`src/rtl/nes_pad_reader.sv`:
```
// NES gamepad serial reader: latches the pad, clocks in its 8 buttons and presents them as held levels.
// Optional NES_PAD_DEBOUNCE_EN: outputs only update after two identical consecutive polls.
module nes_pad_reader #(
    parameter int HALF_PERIOD = 150,
    parameter int POLL_DIV    = 416667
) (
    input  logic clk,
    input  logic rst,
    input  logic pad_data,
    output logic pad_latch,
    output logic pad_clk,
    output logic a,
    output logic b,
    output logic select,
    output logic start,
    output logic up,
    output logic down,
    output logic left,
    output logic right,
    output logic buttons_valid
);

    localparam int PW = $clog2(POLL_DIV);
    localparam int HW = $clog2(2 * HALF_PERIOD);

    localparam logic [PW-1:0] POLL_LAST  = PW'(POLL_DIV - 1);
    localparam logic [PW-1:0] POLL_ZERO  = {PW{1'b0}};
    localparam logic [PW-1:0] POLL_ONE   = {{(PW-1){1'b0}}, 1'b1};
    localparam logic [HW-1:0] HALF_LAST  = HW'(HALF_PERIOD - 1);
    localparam logic [HW-1:0] LATCH_LAST = HW'(2 * HALF_PERIOD - 1);
    localparam logic [HW-1:0] PHASE_ZERO = {HW{1'b0}};
    localparam logic [HW-1:0] PHASE_ONE  = {{(HW-1){1'b0}}, 1'b1};

    typedef enum logic [2:0] {
        ST_IDLE   = 3'd0,
        ST_LATCH  = 3'd1,
        ST_LOW    = 3'd2,
        ST_HIGH   = 3'd3,
        ST_UPDATE = 3'd4
    } state_t;

    generate
        if (HALF_PERIOD < 4) begin : g_bad_half_period
            $error("nes_pad_reader: HALF_PERIOD must be at least 4");
        end
        if (POLL_DIV <= 18 * HALF_PERIOD + 1) begin : g_bad_poll_div
            $error("nes_pad_reader: POLL_DIV must exceed one full frame (18*HALF_PERIOD+1)");
        end
    endgenerate

    state_t          state_r;
    state_t          state_s;
    logic [HW-1:0]   phase_r;
    logic [HW-1:0]   phase_s;
    logic [2:0]      bit_idx_r;
    logic [2:0]      bit_idx_s;
    logic [PW-1:0]   poll_cnt_r;
    logic            poll_tick_s;
    logic            sample_s;
    logic            enter_update_s;
    logic            commit_s;
    logic            sync_meta_r;
    logic            sync_data_r;
    logic [7:0]      shift_r;
    logic [7:0]      btn_r;
    logic            buttons_valid_r;
    logic            pad_latch_r;
    logic            pad_clk_r;

    assign poll_tick_s    = (poll_cnt_r == POLL_LAST);
    assign enter_update_s = (state_s == ST_UPDATE);

    // Two-flop synchroniser for the asynchronous pad data line; idles released (high).
    always_ff @(posedge clk or posedge rst) begin
        if (rst) begin
            sync_meta_r <= 1'b1;
            sync_data_r <= 1'b1;
        end else begin
            sync_meta_r <= pad_data;
            sync_data_r <= sync_meta_r;
        end
    end

    // Free-running poll divider.
    always_ff @(posedge clk or posedge rst) begin
        if (rst) begin
            poll_cnt_r <= POLL_ZERO;
        end else if (poll_tick_s) begin
            poll_cnt_r <= POLL_ZERO;
        end else begin
            poll_cnt_r <= poll_cnt_r + POLL_ONE;
        end
    end

    // Frame sequencer: next state, phase/bit counters and sample strobe.
    always_comb begin
        state_s   = state_r;
        phase_s   = phase_r + PHASE_ONE;
        bit_idx_s = bit_idx_r;
        sample_s  = 1'b0;
        case (state_r)
            ST_IDLE: begin
                phase_s = PHASE_ZERO;
                if (poll_tick_s) begin
                    state_s = ST_LATCH;
                end else begin
                    state_s = ST_IDLE;
                end
            end
            ST_LATCH: begin
                if (phase_r == LATCH_LAST) begin
                    state_s   = ST_LOW;
                    phase_s   = PHASE_ZERO;
                    bit_idx_s = 3'd0;
                end else begin
                    state_s = ST_LATCH;
                end
            end
            ST_LOW: begin
                // Sample on the last low cycle: the pad output has had the whole half-period to settle.
                if (phase_r == HALF_LAST) begin
                    sample_s = 1'b1;
                    state_s  = ST_HIGH;
                    phase_s  = PHASE_ZERO;
                end else begin
                    state_s = ST_LOW;
                end
            end
            ST_HIGH: begin
                if (phase_r == HALF_LAST) begin
                    phase_s = PHASE_ZERO;
                    if (bit_idx_r == 3'd7) begin
                        state_s = ST_UPDATE;
                    end else begin
                        state_s   = ST_LOW;
                        bit_idx_s = bit_idx_r + 3'd1;
                    end
                end else begin
                    state_s = ST_HIGH;
                end
            end
            ST_UPDATE: begin
                state_s = ST_IDLE;
                phase_s = PHASE_ZERO;
            end
            default: begin
                state_s   = ST_IDLE;
                phase_s   = PHASE_ZERO;
                bit_idx_s = 3'd0;
            end
        endcase
    end

    // Sequencer state register.
    always_ff @(posedge clk or posedge rst) begin
        if (rst) begin
            state_r   <= ST_IDLE;
            phase_r   <= PHASE_ZERO;
            bit_idx_r <= 3'd0;
        end else begin
            state_r   <= state_s;
            phase_r   <= phase_s;
            bit_idx_r <= bit_idx_s;
        end
    end

    // Pad lines are registered from the next state so they track the state without a cycle of lag.
    always_ff @(posedge clk or posedge rst) begin
        if (rst) begin
            pad_latch_r <= 1'b0;
            pad_clk_r   <= 1'b1;
        end else begin
            pad_latch_r <= (state_s == ST_LATCH);
            pad_clk_r   <= (state_s != ST_LOW);
        end
    end

    // Internal shift register; pad data is active-low.
    always_ff @(posedge clk or posedge rst) begin
        if (rst) begin
            shift_r <= 8'h00;
        end else if (sample_s) begin
            shift_r[bit_idx_r] <= ~sync_data_r;
        end
    end

`ifdef NES_PAD_DEBOUNCE_EN
    logic [7:0] prev_r;

    // Previous frame sample, always replaced at the end of each frame.
    always_ff @(posedge clk or posedge rst) begin
        if (rst) begin
            prev_r <= 8'h00;
        end else if (enter_update_s) begin
            prev_r <= shift_r;
        end
    end

    assign commit_s = enter_update_s && (shift_r == prev_r);
`else
    assign commit_s = enter_update_s;
`endif

    // Button outputs and valid strobe, live during the UPDATE cycle.
    always_ff @(posedge clk or posedge rst) begin
        if (rst) begin
            btn_r           <= 8'h00;
            buttons_valid_r <= 1'b0;
        end else begin
            buttons_valid_r <= commit_s;
            if (commit_s) begin
                btn_r <= shift_r;
            end
        end
    end

    assign pad_latch     = pad_latch_r;
    assign pad_clk       = pad_clk_r;
    assign buttons_valid = buttons_valid_r;
    assign a             = btn_r[0];
    assign b             = btn_r[1];
    assign select        = btn_r[2];
    assign start         = btn_r[3];
    assign up            = btn_r[4];
    assign down          = btn_r[5];
    assign left          = btn_r[6];
    assign right         = btn_r[7];

endmodule

```
`config.mk`:
```
export PLATFORM = asap7
export DESIGN_NAME = nes_pad_reader
export DESIGN_NICKNAME = d
export VERILOG_FILES = /design/src/rtl/nes_pad_reader.sv
export SDC_FILE = /design/constraint.sdc
export NUM_CORES = 1
export LEC_CHECK = 0
export BUFFER_PORTS_ARGS = -buffer_cell BUFx4_ASAP7_75t_R
export CORE_MARGIN = 1.5
export CORE_UTILIZATION = 43
export CORNER = BC
export DETAILED_ROUTE_END_ITERATION = 8
export HOLD_SLACK_MARGIN = 8.0
export SETUP_SLACK_MARGIN = 15.0
export SLEW_MARGIN = 25
export SYNTH_ARGS = -nofsm -noshare
export SYNTH_HDL_FRONTEND = slang
export SYNTH_SLANG_ARGS = --single-unit
```
`constraint.sdc`:
```
# times in ps, capacitances in fF
create_clock -name clk -period 750 [get_ports clk]
set_input_delay 112.5 -clock clk [delete_from_list [all_inputs] [get_ports clk]]
set_output_delay 112.5 -clock clk [all_outputs]
set_load 3 [all_outputs]
```
==> flow_summary.yaml <==
die:
  core_area_um2: 90.3
  start_util_pct: 43.7
  rows: 35
  num_io_pins: 14
  die_h_um: 12.6
  fp.dieArea_um2: 158
  die_width_um: 12.6
global_route:
  grt_max_degree: 55
  grt_pass1_wl_um: 1050
  grt_use_total_pct: 4.79
  grt_overflow_total: 0
  grt_pass1_vias: 2282
sta:
  fin_skew_ps: 4.47
  tightest_slew_ps: 134
  hold_viol: 0
  fmaxAchievable_mhz: 3780
  setup_violations: 0
  period_share_pct: 35.2
  slew_headroom_pct: 58.2
  slew_viol_final: 0
  rsz0062_at_grt: "no"
  min_period_ps: 264
  tns_ps: 0
  layout_setup_ws_ps: 486
drt:
  wl_m4_um: 20
  drc: 0
  vias_per_cell: 6.15
  dr_wl_m3_um: 310
  ant_nets: 0
  wirelength_um: 604
  drt_iter0_drc: 94
  wl_per_cell_um: 1.52
  vias: 2440
  wl_m2_um: 260
  dr.pass1.iters: 2
power:
  swShare_pct: 33.1
  leakage_nw: 20.8
  power_frac_comb_pct: 4.8
  clock_power_share_pct: 39.8
  p_per_area_mw_per_mm2: 2480
  intPower_mw: 0.0748
  seqPwrFrac_pct: 55.5
  ir_drop_v: 0.000967
  p_sw_mw: 0.0370
final_layout:
  areaGrowthSynthToFinish_pct: 14.2
  final_net_count: 330
  layout.cells.non_filler: 397
  layout-drive-gt1-share_pct: 21.4
  fin_util_pct: 49.9
  n_antenna_cell: 0
  postLayoutCellArea_um2: 45.1
setup_path:
  critPathBufInv: 0
  path_cells: "OR5x1, OR4x1, OR4x1, OR3x1, XOR2x2"
  crit_fanout: 7
  cpMaxStageDelayCell: "DFFASRHQNx1"
  slowest_delay_ps: 61
  path_common_cell: "OR4x1"
  crit_family: "simple AND/OR/NAND/NOR gates"
  cp.arrival_ps: 294
  cp.required_ps: 780
  start_kind: "flop"
  critical_path.endpoint_type: "flop"
  crit_type: "flop to flop"
yosys:
  synth_area_um2: 39.5
  yosys_warnings: 1
  syn_avg_cell_area_um2: 0.151
  ys_ff_latch: 54
  synth_cell_types: 27
  synthCells: 262
  ys_seq_area_share_pct: 51.9
job:
  cap_viol_max_count: 0
placed_design:
  gp_congestion: 0.534
  dpl.cell_count: 390
  placed_cell_area_um2: 44.6
  io_buffers: 13
  dp_slack_ps: 492
  dp_hpwl_um: 440
hold_path:
  min_path_type: "flop to flop"
clock_network:
  cts.sinks: 54
  cts_resized: 0
  cts_buffer_depth: 2
  insertion_delay_ps: 42
  cts-root-buf: "BUFx2"
  cts_hold_buf: 0
  clkTransAtPathRegs_ps: 32
  htreeDepth: 2
  cts_tree: "built"
  cts_inserted_buffers: 5
  cts_setup_buffers: 0
status:
  status: "complete, no violations"
cell families after synthesis:
group,after synthesis,share of synthesized area (%)
xor+xnor,10,4.06
other cells,1,0.111
flops,54,51.9
compound gates,38,11.0
simple gates,121,28.0
buf+inv,38,4.95
worst paths after layout:
path                       cells past startpoint        endpoint          start  slack, ps
min reg2reg                                    1     sync_data_r    sync_meta_r         29
max in group asynchronous                      3     sync_meta_r            rst        589
max                                            5  poll_cnt_r[16]  poll_cnt_r[0]        486
min in group asynchronous                      3        btn_r[0]            rst        107
min                                            1     sync_data_r    sync_meta_r         29
max reg2reg                                    5  poll_cnt_r[16]  poll_cnt_r[0]        486
worst reg2reg max path: cells and delay by family (launching register included):
family / cells / stage delay, ps
flip-flops: 1 / 61
AND/OR/NAND/NOR: 4 / 166
XOR/XNOR: 1 / 26
layer usage:
metal	GRT usage [%]	part of all wire [%]
M2	10.8	43
M3	10.0	51
M4	0.909	3.3
M5	1.49	2.2
M6	0	0
M7	0	0
power groups by stage:
stage | Clock (mW) | Combinational [mW] | Sequential, mW
global route | 0.0478 | 0.00587 | 0.0621
global placement | 0 | 0.00527 | 0.0641
floorplan | 0 | 0.00437 | 0.0641
CTS | 0.0458 | 0.00529 | 0.0620
detailed placement | 0 | 0.00529 | 0.0641
finish | 0.0445 | 0.00533 | 0.0620
placed cells by master (no fill, tap or decap), drive strengths merged:
cell / netlist / final
AOI221: 1 / 1
OAI22: 1 / 1
AO221: 2 / 2
XNOR2: 4 / 4
NAND2: 26 / 26
BUF: 9 / 21
TIEHI: 1 / 54
AOI22: 1 / 1
AND4: 5 / 5
OA21: 11 / 11
OR2: 11 / 11
NOR2: 12 / 12
OAI21: 12 / 12
DFFASRHQN: 54 / 54
INV: 29 / 29
XOR2: 6 / 6
AND3: 19 / 19
NAND3: 1 / 1
AND5: 2 / 2
OR5: 5 / 5
OA211: 1 / 1
AND2: 16 / 16
OR4: 9 / 9
AOI21: 4 / 4
AO21: 5 / 5
OR3: 15 / 15
final cells by class:
| cell class | instances | area [µm²] |
|---|---|---|
| repair buffers | 14 | 1.41 |
| clock buffers | 7 | 0.510 |
| multi-input cells | 169 | 17.0 |
| fillers | 506 | 45.3 |
| inverters | 29 | 1.27 |
| flip-flops and latches | 54 | 20.5 |
| well taps | 70 | 2.04 |
| tie cells | 54 | 2.36 |
synthesized netlist by cell type:
cell type,instances,area share [%]
AND4x1,5,1.3
DFFASRHQNx1,54,52
NAND3x1,1,0.41
AND3x1,19,4.2
XNOR2x2,4,1.6
OR3x1,15,3.3
INVx1,29,3.2
NOR2x1,12,2.7
OAI22x1,1,0.37
XOR2x2,6,2.4
AOI221x1,1,0.52
AO221x1,2,0.74
OA211x2,1,0.30
TIEHIx1,1,0.11
AOI21x1,4,1.2
OR4x1,9,2.3
OA21x2,11,2.8
OR2x2,11,2.4
BUFx2,7,1.3
AO21x1,5,1.1
OAI21x1,12,3.5
AND5x1,2,0.59
OR5x1,5,1.5
AND2x2,16,3.5
BUFx3,2,0.44
NAND2x1,26,5.8
AOI22x1,1,0.37
stage by stage:
step / hold WS, ps / power (mW)
3_5_place_dp: 31.1 / 0.0694
2_1_floorplan: 30.8 / 0.0685
3_3_place_gp: 30.9 / 0.0694
6_report: 28.8 / 0.112
4_1_cts: 29.4 / 0.113
5_1_grt: 31.2 / 0.116
state kept, by name (all words and copies together), names as in the netlist:
signal and count:
poll_cnt_r 19, phase_r 9, btn_r 8, shift_r 8, bit_idx_r 3, state_r 2
buttons_valid 1, pad_clk 1, pad_latch 1, sync_data_r 1, sync_meta_r 1
(Power assumes the default switching activity.)
